$ cat config.mk
export PLATFORM = ihp-sg13g2
export DESIGN_NAME = output_display_scanner_flat
export DESIGN_NICKNAME = d
export VERILOG_FILES = /design/src/rtl/output_display_scanner_pkg.sv /design/src/rtl/output_display_scanner_if.sv /design/src/rtl/output_display_scanner_seg7_hex_decoder.sv /design/src/rtl/output_display_scanner.sv /design/src/flat_wrapper.sv
export SDC_FILE = /design/constraint.sdc
export NUM_CORES = 1
export LEC_CHECK = 0
export ABC_AREA = 1
export BUFFER_PORTS_ARGS = -buffer_cell sg13g2_buf_4
export CORE_ASPECT_RATIO = 1.2
export CORE_MARGIN = 18
export CORE_UTILIZATION = 50
export CTS_CLUSTER_SIZE = 6
export DETAILED_ROUTE_END_ITERATION = 8
export PLACE_DENSITY = 0.81
export SYNTH_ARGS = -nofsm -noshare
export SYNTH_HDL_FRONTEND = slang
export SYNTH_SLANG_ARGS = --single-unit
export TNS_END_PERCENT = 1
$ cat constraint.sdc
create_clock -name clk -period 1 [get_ports clk]
set_input_delay 0.15 -clock clk [delete_from_list [all_inputs] [get_ports clk]]
set_output_delay 0.15 -clock clk [all_outputs]
set_load 0.005 [all_outputs]
$ cat src/rtl/output_display_scanner_pkg.sv
// Shared definitions for the multiplexed 7-segment scanner: hex segment table,
// segment bit positions, load handshake states and counter width helpers.
package output_display_scanner_pkg;

  localparam int SEG_W = 7;
  localparam int SEG_A = 0;
  localparam int SEG_B = 1;
  localparam int SEG_C = 2;
  localparam int SEG_D = 3;
  localparam int SEG_E = 4;
  localparam int SEG_F = 5;
  localparam int SEG_G = 6;

  // Active-high {g,f,e,d,c,b,a} patterns for hex digits 0..F (lowercase b and d).
  localparam logic [SEG_W-1:0] SEG_HEX [16] = '{
    7'h3F, 7'h06, 7'h5B, 7'h4F, 7'h66, 7'h6D, 7'h7D, 7'h07,
    7'h7F, 7'h6F, 7'h77, 7'h7C, 7'h39, 7'h5E, 7'h79, 7'h71
  };

  typedef enum logic {
    LOAD_EMPTY,
    LOAD_PENDING
  } load_state_e;

  function automatic int unsigned count_width(input int unsigned n);
    return (n <= 2) ? 1 : $clog2(n);
  endfunction

  function automatic int unsigned idx_width(input int unsigned num_digits);
    return count_width(num_digits);
  endfunction

  function automatic int unsigned presc_width(input int unsigned scan_div);
    return count_width(scan_div);
  endfunction

endpackage

$ cat src/rtl/output_display_scanner_if.sv
// Load handshake and display drive bundle between an upstream producer (master)
// and the scanner (slave).
interface output_display_scanner_if #(
  parameter int NUM_DIGITS = 4
) ();

  logic                    load_valid;
  logic                    load_ready;
  logic [4*NUM_DIGITS-1:0] load_data;
  logic [NUM_DIGITS-1:0]   load_dp;
  logic                    blank;
  logic [6:0]              seg;
  logic                    dp;
  logic [NUM_DIGITS-1:0]   digit_en;
  logic                    frame_done;

  modport master (
    output load_valid, load_data, load_dp, blank,
    input  load_ready, seg, dp, digit_en, frame_done
  );

  modport slave (
    input  load_valid, load_data, load_dp, blank,
    output load_ready, seg, dp, digit_en, frame_done
  );

endinterface

$ cat src/rtl/output_display_scanner_seg7_hex_decoder.sv
// Combinational hex nibble to active-high 7-segment pattern; polarity and
// registering are left to the instantiating level.
module seg7_hex_decoder
  import output_display_scanner_pkg::*;
(
  input  logic [3:0]       nibble,
  output logic [SEG_W-1:0] seg
);

  assign seg = SEG_HEX[nibble];

endmodule

$ cat src/rtl/output_display_scanner.sv
// Multiplexed 7-segment scanner: shadow-buffered hex word promoted at frame
// boundaries, per-digit slots with leading dead time, registered drive outputs.
module output_display_scanner
  import output_display_scanner_pkg::*;
#(
  parameter int NUM_DIGITS  = 4,
  parameter int SCAN_DIV    = 1000,
  parameter int DEAD_CYCLES = 2,
  parameter bit ACTIVE_LOW  = 1'b1
) (
  input logic                     clk,
  input logic                     reset,
  output_display_scanner_if.slave bus
);

  if (NUM_DIGITS < 2) begin : g_bad_num_digits
    $error("output_display_scanner: NUM_DIGITS must be at least 2");
  end
  if (SCAN_DIV <= DEAD_CYCLES + 1) begin : g_bad_scan_div
    $error("output_display_scanner: SCAN_DIV must exceed DEAD_CYCLES+1");
  end

  localparam int IDX_W   = idx_width(NUM_DIGITS);
  localparam int PRESC_W = presc_width(SCAN_DIV);

  localparam logic [IDX_W-1:0]      IDX_LAST   = IDX_W'(NUM_DIGITS - 1);
  localparam logic [PRESC_W-1:0]    PRESC_LAST = PRESC_W'(SCAN_DIV - 1);
  localparam logic [PRESC_W-1:0]    LIT_START  = PRESC_W'(DEAD_CYCLES);
  localparam logic [SEG_W-1:0]      SEG_POL    = {SEG_W{ACTIVE_LOW}};
  localparam logic [NUM_DIGITS-1:0] DIGIT_POL  = {NUM_DIGITS{ACTIVE_LOW}};

  logic [PRESC_W-1:0] presc;
  logic [IDX_W-1:0]   idx;
  logic               presc_term;
  logic               frame_edge;

  load_state_e state;
  load_state_e state_next;
  logic        load_ready_int;
  logic        accept;
  logic        promote;

  logic [4*NUM_DIGITS-1:0] shadow_data;
  logic [NUM_DIGITS-1:0]   shadow_dp;
  logic [4*NUM_DIGITS-1:0] active_data;
  logic [NUM_DIGITS-1:0]   active_dp;

  logic [3:0]            cur_nibble;
  logic                  cur_dp;
  logic [SEG_W-1:0]      seg_hi;
  logic [NUM_DIGITS-1:0] digit_sel;

  logic [SEG_W-1:0]      seg_q;
  logic                  dp_q;
  logic [NUM_DIGITS-1:0] digit_en_q;
  logic                  frame_done_q;

  assign presc_term = (presc == PRESC_LAST);
  assign frame_edge = presc_term && (idx == IDX_LAST);

  always_ff @(posedge clk) begin
    if (reset) begin
      presc <= '0;
      idx   <= '0;
    end else if (presc_term) begin
      presc <= '0;
      idx   <= (idx == IDX_LAST) ? '0 : idx + 1'b1;
    end else begin
      presc <= presc + 1'b1;
    end
  end

  always_ff @(posedge clk) begin
    if (reset) begin
      state <= LOAD_EMPTY;
    end else begin
      state <= state_next;
    end
  end

  // A pending word blocks new accepts, so promotion and accept never collide.
  always_comb begin
    state_next     = state;
    load_ready_int = 1'b0;
    accept         = 1'b0;
    promote        = 1'b0;
    case (state)
      LOAD_EMPTY: begin
        load_ready_int = !reset;
        accept         = bus.load_valid && load_ready_int;
        if (accept) begin
          state_next = LOAD_PENDING;
        end
      end
      LOAD_PENDING: begin
        promote = frame_edge;
        if (frame_edge) begin
          state_next = LOAD_EMPTY;
        end
      end
      default: begin
        state_next = LOAD_EMPTY;
      end
    endcase
  end

  assign bus.load_ready = load_ready_int;

  always_ff @(posedge clk) begin
    if (reset) begin
      shadow_data <= '0;
      shadow_dp   <= '0;
      active_data <= '0;
      active_dp   <= '0;
    end else begin
      if (accept) begin
        shadow_data <= bus.load_data;
        shadow_dp   <= bus.load_dp;
      end
      if (promote) begin
        active_data <= shadow_data;
        active_dp   <= shadow_dp;
      end
    end
  end

  always_comb begin
    cur_nibble = '0;
    cur_dp     = 1'b0;
    digit_sel  = '0;
    for (int i = 0; i < NUM_DIGITS; i++) begin
      if (idx == IDX_W'(i)) begin
        cur_nibble   = active_data[i*4 +: 4];
        cur_dp       = active_dp[i];
        digit_sel[i] = (presc >= LIT_START) && !bus.blank;
      end
    end
  end

  seg7_hex_decoder u_decoder (
    .nibble (cur_nibble),
    .seg    (seg_hi)
  );

  // Polarity is folded in here so reset drives every output to its off level.
  always_ff @(posedge clk) begin
    if (reset) begin
      seg_q        <= SEG_POL;
      dp_q         <= ACTIVE_LOW;
      digit_en_q   <= DIGIT_POL;
      frame_done_q <= 1'b0;
    end else begin
      seg_q        <= seg_hi ^ SEG_POL;
      dp_q         <= cur_dp ^ ACTIVE_LOW;
      digit_en_q   <= digit_sel ^ DIGIT_POL;
      frame_done_q <= frame_edge;
    end
  end

  assign bus.seg        = seg_q;
  assign bus.dp         = dp_q;
  assign bus.digit_en   = digit_en_q;
  assign bus.frame_done = frame_done_q;

endmodule
$ cat src/flat_wrapper.sv
// flat-port wrapper written by rule: the top's interface ports become plain ports
module output_display_scanner_flat import output_display_scanner_pkg::*;
#(
  parameter int NUM_DIGITS  = 4,
  parameter int SCAN_DIV    = 1000,
  parameter int DEAD_CYCLES = 2,
  parameter bit ACTIVE_LOW  = 1'b1
)
  (clk, reset, bus_load_valid, bus_load_data, bus_load_dp, bus_blank, bus_load_ready, bus_seg, bus_dp, bus_digit_en, bus_frame_done);
  output_display_scanner_if #(.NUM_DIGITS(NUM_DIGITS)) bus_i ();
  input logic clk;
  input logic reset;
  input wire logic [$bits(bus_i.load_valid)-1:0] bus_load_valid;
  input wire logic [$bits(bus_i.load_data)-1:0] bus_load_data;
  input wire logic [$bits(bus_i.load_dp)-1:0] bus_load_dp;
  input wire logic [$bits(bus_i.blank)-1:0] bus_blank;
  output wire logic [$bits(bus_i.load_ready)-1:0] bus_load_ready;
  output wire logic [$bits(bus_i.seg)-1:0] bus_seg;
  output wire logic [$bits(bus_i.dp)-1:0] bus_dp;
  output wire logic [$bits(bus_i.digit_en)-1:0] bus_digit_en;
  output wire logic [$bits(bus_i.frame_done)-1:0] bus_frame_done;
  assign bus_i.load_valid = bus_load_valid;
  assign bus_i.load_data = bus_load_data;
  assign bus_i.load_dp = bus_load_dp;
  assign bus_i.blank = bus_blank;
  assign bus_load_ready = bus_i.load_ready;
  assign bus_seg = bus_i.seg;
  assign bus_dp = bus_i.dp;
  assign bus_digit_en = bus_i.digit_en;
  assign bus_frame_done = bus_i.frame_done;
  output_display_scanner #(.NUM_DIGITS(NUM_DIGITS), .SCAN_DIV(SCAN_DIV), .DEAD_CYCLES(DEAD_CYCLES), .ACTIVE_LOW(ACTIVE_LOW)) u_core (.clk(clk), .reset(reset), .bus(bus_i));
endmodule
==> metrics.md, run 1 <==
| Metric | Value |
|---|---|
| Sw frac | 15.3% |
| Flops & latches, synth | 66 |
| Synth Area per Inst | 16.2 um2 |
| DRT Wirelength | 10600 um |
| Final nets | 594 |
| Initial antenna violation count | 0 |
| Area grow syn2layout | 41.7% |
| Tap cell count | 0 |
| Final cycle utilization of the critical path | 113% |
| R2R cell count | 10 |
| Tmin final | 1.13 ns |
| Die W | 135 um |
| Synth Cell Area | 5920 um2 |
| RSZ-0062 raised after global routing | true |
| IO Count | 38 |
| GP Congestion | around 0.5 |
| Final Slew Violations | 0 |
| First-pass GRT wire length | 17000 um |
| Hold Path End | u_core.state$_SDFF_PP0_ |
| Antenna Cells | 0 |
| Number of max-fanout violations in the final report | 1 |
| Hold path start | bus_load_valid |
| Num Clock Sinks | between 60 and 70 |
| Final setup margin | -0.134 ns |
| Via count | 2885 |
| Hold WS | 0.0249 ns |
| Wl on Metal2 | 6170 um |
| Maximum fanout along the worst path | 5 |
| Routed vias/inst | a little under 5 |
| Residual DRC | 0 |
| Final Hold Viols | 0 |
| Lkg Pwr | about 260 nW |
| Worst R2R End | u_core.active_data[1]$_SDFFE_PP0P_ |
| Initial DRT Pass Iterations | 4 |
| Synthesis Warnings | 1 |
| Reg clk slew, reported paths | 0.03 ns |
| Worst-Margin Slew | 0.250 ns |
| WP buf/inv | 3 |
| Top post-synthesis cells by area | dfrbpq_1 55%, nand3_1 6.3%, nor2_2 5.9% |
| Delay of the slowest critical-path stage | 0.19 ns |
| Setup violators final | 31 |
| Clock share of power | between 30% and 40% |
| Crit-path leading delay family | simple AND/OR/NAND/NOR gates |
| Fmax | 882 MHz |
| Worst setup SP type | register |
| Final antenna-violating net count | 0 |
| Worst skew pair latency | 0.33 ns |
| DP Wirelength | 7580 um |
| Worst Hold Class | in2reg |
| Avg WL per Cell | 18.1 um |
| Bufs on Longest Clock Path | 2 |
| Failing checks | fanout limit, setup timing |
| Post-synth top area share | 54.6% |
| Critical Path AT | 1.34 ns |
| Outcome | complete, but fails checks |
| Max_slew headroom | roughly nine tenths |
| Core box area | roughly 12000 um2 |
| Gr usage total | under 10% |
| Wire length on Metal3 | approximately 3800 um |
| Synth area leader | dfrbpq_1 |
| Seq/Total Area, Yosys | 54.6% |
| Register share of total power | 61.7% |
| # rows | 31 |
| Commonest non-fill, non-tap cells in the layout | 66 x tiehi, 60 x dfrbpq_1, 58 x buf_1 |
| Top sig layer | Metal5 |
| Remaining global-route overflow | 0 |
| Power Internal | 5.01 mW |
| Initial core utilization | 51.1% |
| CTS Root Cell | buf_4 |
| Combinational power share | around 4.5% |
| Die Height | 155 um |
| Placed Area | 7380 um2 |
| Crit Path Category | reg2reg |
| Commonest non-fill, non-tap cell in the layout | tiehi |
| Gate Count Post-Synth | between 300 and 400 |
| Maximum VDD drop | 6590 uV |
| Pin count of the biggest net entering global routing | 17 |
| I/O Buffers | 37 |
| Clock buffer count from CTS | 17 |
| R2R setup slack | -0.13 ns |
| Die Footprint | 21000 um2 |
| Netlist cell types | 25 |
| Hold Path Stages | 3 |
| MaxCap Viol Count | 0 |
| Vias in the first global route | 2902 |
| Max Clock Skew | 0.00635 ns |
| H-Tree Depth | 4 |
| CP endpoint kind | register |
| Switch Pwr | 0.905 mW |
| Critical path, cell by cell | nand2_2 -> nor3_2 -> nand2_2 -> nor2_2 -> nand3_1 -> inv_2 -> buf_8 -> buf_8 -> nor2_1 -> nor3_2 |
| Slowest-stage cell, CP | dfrbpq_2 |
| CTS tree | built |
| Share of cells above drive strength 1 | 28.4% |
| RR Startpoint | u_core.presc[5]$_SDFF_PP0_ |
| Design Area, Final | 8390 um2 |
| 1st-iter DRT viols | 204 |
| P per Cell Area | approximately 710 nW/um2 |
| WL Metal4 | 508 um |
| Critical path required time | 1.21 ns |
==> cells in the mapped netlist (all sizes together) <==
| library cell | number |
|---|---|
| a21o | 1 |
| inv | 41 |
| nand4 | 1 |
| buf | 17 |
| nand2 | 48 |
| and3 | 2 |
| nor2 | 66 |
| o21ai | 25 |
| nand3 | 41 |
| nor3 | 35 |
| dfrbpq | 66 |
| a21oi | 8 |
| nor2b | 6 |
| tiehi | 1 |
| nand2b | 4 |
| a22oi | 2 |
| nor4 | 1 |
==> logic make-up after synthesis <==
logic type / share of synthesized area (%)
AO/OA/AOI/OAI: 5.64
buffers and inverters: 7.17
flip-flops: 54.6
other: 0.123
AND/OR/NAND/NOR: 32.5
==> registers in the layout (all words and copies together), names as in the netlist <==
| signal | cells |
|---|---|
| u_core.bus.frame_done | 1 |
| u_core.state | 1 |
| u_core.shadow_data | 16 |
| u_core.bus.digit_en | 4 |
| u_core.idx | 2 |
| u_core.active_data | 16 |
| u_core.presc | 10 |
| u_core.bus.dp | 1 |
| u_core.active_dp | 4 |
| u_core.bus.seg | 7 |
| u_core.shadow_dp | 4 |
==> layer usage <==
metal	GRT usage, %	vias up
Metal1	-	1592
Metal2	20.5	1206
Metal3	9.74	85
Metal4	0.155	2
Metal5	0	-
==> worst max-delay path by stage <==
| stage | from | end | cells after the start |
|---|---|---|---|
| after global routing | u_core.presc[5]$_SDFF_PP0_ | u_core.active_data[1]$_SDFFE_PP0P_ | 10 |
| after global placement | u_core.idx[0]$_SDFFE_PP0P_ | u_core.bus.seg[1]$_SDFF_PP1_ | 10 |
| final | u_core.presc[5]$_SDFF_PP0_ | u_core.active_data[1]$_SDFFE_PP0P_ | 10 |
| after floorplan | u_core.presc[1]$_SDFF_PP0_ | u_core.active_data[12]$_SDFFE_PP0P_ | 9 |
| after CTS | u_core.presc[9]$_SDFF_PP0_ | u_core.active_data[7]$_SDFFE_PP0P_ | 9 |
| after detailed placement | u_core.idx[0]$_SDFFE_PP0P_ | u_core.bus.seg[1]$_SDFF_PP1_ | 10 |
==> tightest hold or removal path: stages <==
cell     delay [ns]
buf_4          0.06
o21ai_1        0.08
nor2_1         0.04
==> repair_timing <==
action | CTS | global route
endpoints found under the setup margin | 33 | 47
setup buffers | 4 | 2
hold endpoints to repair | 22 | 0
pin swaps | 3 | 7
gates cloned | 0 | 0
resized for setup | 19 | 22
hold buffers | 21 | 0
==> final cells by class <==
| cell class | count | area (um2) |
|---|---|---|
| clock inverter | 14 | 76.2 |
| clock buffer | 17 | 392 |
| inverter | 41 | 236 |
| tie | 66 | 479 |
| sequential | 66 | 3240 |
| multi-input combinational | 240 | 2350 |
| timing repair buffer | 138 | 1610 |
| fill | 510 | 3200 |
==> power groups by stage <==
stage / clock, mW / sequential, mW / combinational [mW]
after floorplan: 0 / 3.67 / 0.105
after global placement: 0 / 3.68 / 0.203
after detailed placement: 0 / 3.68 / 0.206
after CTS: 2.04 / 3.65 / 0.259
after global routing: 2.15 / 3.65 / 0.297
final: 2.00 / 3.65 / 0.265
==> per-stage QoR <==
stage / total power [mW] / worst slack [ns] / setup TNS [ns] / util (%) / std cells
finish: 5.92 / -0.134 / -2.29 / 72.4 / 582
global route: 6.10 / -0.241 / -5.36 / 72.4 / 582
CTS: 5.95 / -0.0834 / -1.22 / 71.6 / 580
detailed placement: 3.89 / -0.131 / -2.12 / 63.7 / 524
global placement: 3.88 / -0.0527 / -1.08 / 63.7 / 524
floorplan: 3.78 / 0.00185 / 0 / - / 430
No activity file was read; power rests on OpenSTA's default activity.
==> run 2: changes to the inputs <==
Settings changed: HOLD_SLACK_MARGIN from default to 0.06, REMOVE_ABC_BUFFERS from default to 1.
==> run 2 against run 1 <==
  * The run still ends with fanout limit, setup timing unresolved
  * Via count rose by 0.97%
  * Die area did not move
  * Clock-buffer cell count unchanged
  * Critical path type unchanged
  * Sequential cell count did not move
  * Largest power group unchanged
  * Critical endpoint is now u_core.active_data[6]$_SDFFE_PP0P_
  * Global-route usage is 0.063 points lower
==> metrics.md, run 2 (synthesis gave the netlist of run 1 again) <==
| Metric | Value |
|---|---|
| Setup violators final | 35 (was 31) |
| Number of max-fanout violations in the final report | 1 (unchanged) |
| Worst skew pair latency | 0.33 ns (about the same) |
| Pin count of the biggest net entering global routing | 17 (unchanged) |
| Max_slew headroom | 90.2% (was 90.0%) |
| Worst Hold Class | reg2reg (was in2reg) |
| DRT Wirelength | 10400 um (was 10600 um) |
| Maximum VDD drop | 8570 uV (was 6590 uV) |
| Fmax | 890 MHz (was 882 MHz) |
| Antenna Cells | 0 (unchanged) |
| Initial antenna violation count | 0 (unchanged) |
| Critical Path AT | 1.32 ns (was 1.34 ns) |
| 1st-iter DRT viols | 183 (was 204) |
| Outcome | complete, but fails checks (unchanged) |
| Lkg Pwr | 263 nW (was 265 nW) |
| Top sig layer | Metal4 (was Metal5) |
| Num Clock Sinks | 66 (unchanged) |
| Core box area | 11600 um2 (unchanged) |
| Final cycle utilization of the critical path | 112% (was 113%) |
| Wire length on Metal3 | 3640 um (was 3840 um) |
| MaxCap Viol Count | 0 (unchanged) |
| H-Tree Depth | 4 (unchanged) |
| Delay of the slowest critical-path stage | 0.19 ns (about the same) |
| Die Footprint | 21000 um2 (unchanged) |
| Initial core utilization | 51.1% (unchanged) |
| Share of cells above drive strength 1 | 29.6% (was 28.4%) |
| # rows | 31 (unchanged) |
| Die Height | 155 um (unchanged) |
| Slowest-stage cell, CP | dfrbpq_2 (unchanged) |
| Reg clk slew, reported paths | 0.03 ns (about the same) |
| Wl on Metal2 | 6280 um (was 6170 um) |
| Avg WL per Cell | 17.7 um (was 18.1 um) |
| Vias in the first global route | 2927 (was 2902) |
| Final Hold Viols | 0 (unchanged) |
| Worst-Margin Slew | 0.246 ns (was 0.250 ns) |
| GP Congestion | 0.466 (was 0.490) |
| Failing checks | fanout limit, setup timing (unchanged) |
| Design Area, Final | 8500 um2 (was 8390 um2) |
| Crit Path Category | reg2reg (unchanged) |
| Gr usage total | 7.22% (was 7.29%) |
| RSZ-0062 raised after global routing | true (unchanged) |
| Bufs on Longest Clock Path | 2 (unchanged) |
| Residual DRC | 0 (unchanged) |
| Die W | 135 um (unchanged) |
| Dpl ws | -0.129 ns (was -0.131 ns) |
| Hold WS | 0.311 ns (was 0.0249 ns) |
| Commonest non-fill, non-tap cells in the layout | 66 x tiehi, 62 x buf_1, 60 x dfrbpq_1 (was 66 x tiehi, 60 x dfrbpq_1, 58 x buf_1) |
| Overall power | 5.92 mW (about the same) |
| Maximum fanout along the worst path | 6 (was 5) |
| Initial DRT Pass Iterations | 4 (unchanged) |
| Critical path, cell by cell | nand2_2 -> nor3_2 -> nand2_2 -> nor2_2 -> nand3_1 -> inv_2 -> buf_2 -> nor2_1 -> nor3_2 (was nand2_2 -> nor3_2 -> nand2_2 -> nor2_2 -> nand3_1 -> inv_2 -> buf_8 -> buf_8 -> nor2_1 -> nor3_2) |
| Max Clock Skew | 0.00441 ns (was 0.00635 ns) |
| Worst setup SP type | register (unchanged) |
| Remaining global-route overflow | 0 (unchanged) |
| CTS tree | built (unchanged) |
| Top Registers | u_core.active_data: 16 flops, u_core.shadow_data: 16 flops, u_core.presc: 10 flops (unchanged) |
| Area grow syn2layout | 43.5% (was 41.7%) |
| Tap cell count | 0 (unchanged) |
| CTS Root Cell | buf_4 (unchanged) |
| DP Wirelength | 7530 um (was 7580 um) |
| Clock buffer count from CTS | 17 (unchanged) |
| CP endpoint kind | register (unchanged) |
| Commonest non-fill, non-tap cell in the layout | tiehi (unchanged) |
| WL Metal4 | 466 um (was 508 um) |
| I/O Buffers | 37 (unchanged) |
| Final Slew Violations | 0 (unchanged) |
| Via count | 2913 (was 2885) |
| Placed insts | 524 (unchanged) |
| P per Cell Area | 697 nW/um2 (was 705 nW/um2) |
| First-pass GRT wire length | 17100 um (was 17000 um) |
| Critical path required time | 1.20 ns (was 1.21 ns) |
| Final nets | 597 (was 594) |
| Final setup margin | -0.123 ns (was -0.134 ns) |
| Tmin final | 1.12 ns (was 1.13 ns) |
| IO Count | 38 (unchanged) |
| Final antenna-violating net count | 0 (unchanged) |
| Cell Count, Final, Fillers Out | 585 (was 582) |
| Routed vias/inst | 4.98 (was 4.96) |
| Placed Area | 7350 um2 (was 7380 um2) |
-- run 2: repair_timing --
action / in CTS / in global routing
hold buffers: 23 / 0
gates resized for setup: 26 / 32
hold endpoints to repair: 29 / 0
setup buffers: 2 / 5
setup endpoints to repair: 31 / 52
pin swaps: 4 / 19
-- run 2: critical path, delay by kind of cell (launching register included) --
| kind | cells | cell delay (ns) |
|---|---|---|
| buffers and inverters | 2 | 0.21 |
| DFF | 1 | 0.19 |
| and+or+nand+nor | 7 | 0.59 |
-- run 2: worst paths after layout --
path / startpoint / to / slack [ns] / depth (start not counted)
setup reg to reg: u_core.presc[5]$_SDFF_PP0_ / u_core.active_data[6]$_SDFFE_PP0P_ / -0.12 / 9
hold reg to reg: u_core.shadow_data[5]$_SDFFE_PP0P_ / u_core.shadow_data[5]$_SDFFE_PP0P_ / 0.31 / 2
hold / removal: u_core.shadow_data[5]$_SDFFE_PP0P_ / u_core.shadow_data[5]$_SDFFE_PP0P_ / 0.31 / 2
setup / recovery: u_core.presc[5]$_SDFF_PP0_ / u_core.active_data[6]$_SDFFE_PP0P_ / -0.12 / 9
-- run 2: power breakdown --
| group | internal (mW) | switching (mW) | total, mW |
|---|---|---|---|
| Clock | 1.25 | 0.757 | 2.00 |
| Sequential | 3.62 | 0.0289 | 3.65 |
| Combinational | 0.147 | 0.125 | 0.272 |
| Total | 5.01 | 0.911 | 5.92 |
-- run 2: stage by stage --
| stage | setup TNS, ns | util (%) |
|---|---|---|
| 4_1_cts | -1.12 | 71.8 |
| 3_3_place_gp | -1.24 | 63.4 |
| 5_1_grt | -5.35 | 73.4 |
| 6_report | -2.54 | 73.4 |
| 2_1_floorplan | -23.17 | - |
| 3_5_place_dp | -2.23 | 63.4 |
-- run 2: final cells by class --
| class | count | area [um2] |
|---|---|---|
| Clock buffer | 17 | 392 |
| Clock inverter | 14 | 76.2 |
| Fill cell | 498 | 3090 |
| Inverter | 41 | 238 |
| Multi-Input combinational cell | 240 | 2400 |
| Sequential cell | 66 | 3240 |
| Tie cell | 66 | 479 |
| Timing Repair Buffer | 141 | 1680 |
-- run 2: per-layer routing --
metal / global-route usage (%) / vias to the layer above
Metal1: - / 1598
Metal2: 20.6 / 1230
Metal3: 9.56 / 85
Metal4: 0 / 0
Metal5: 0 / -
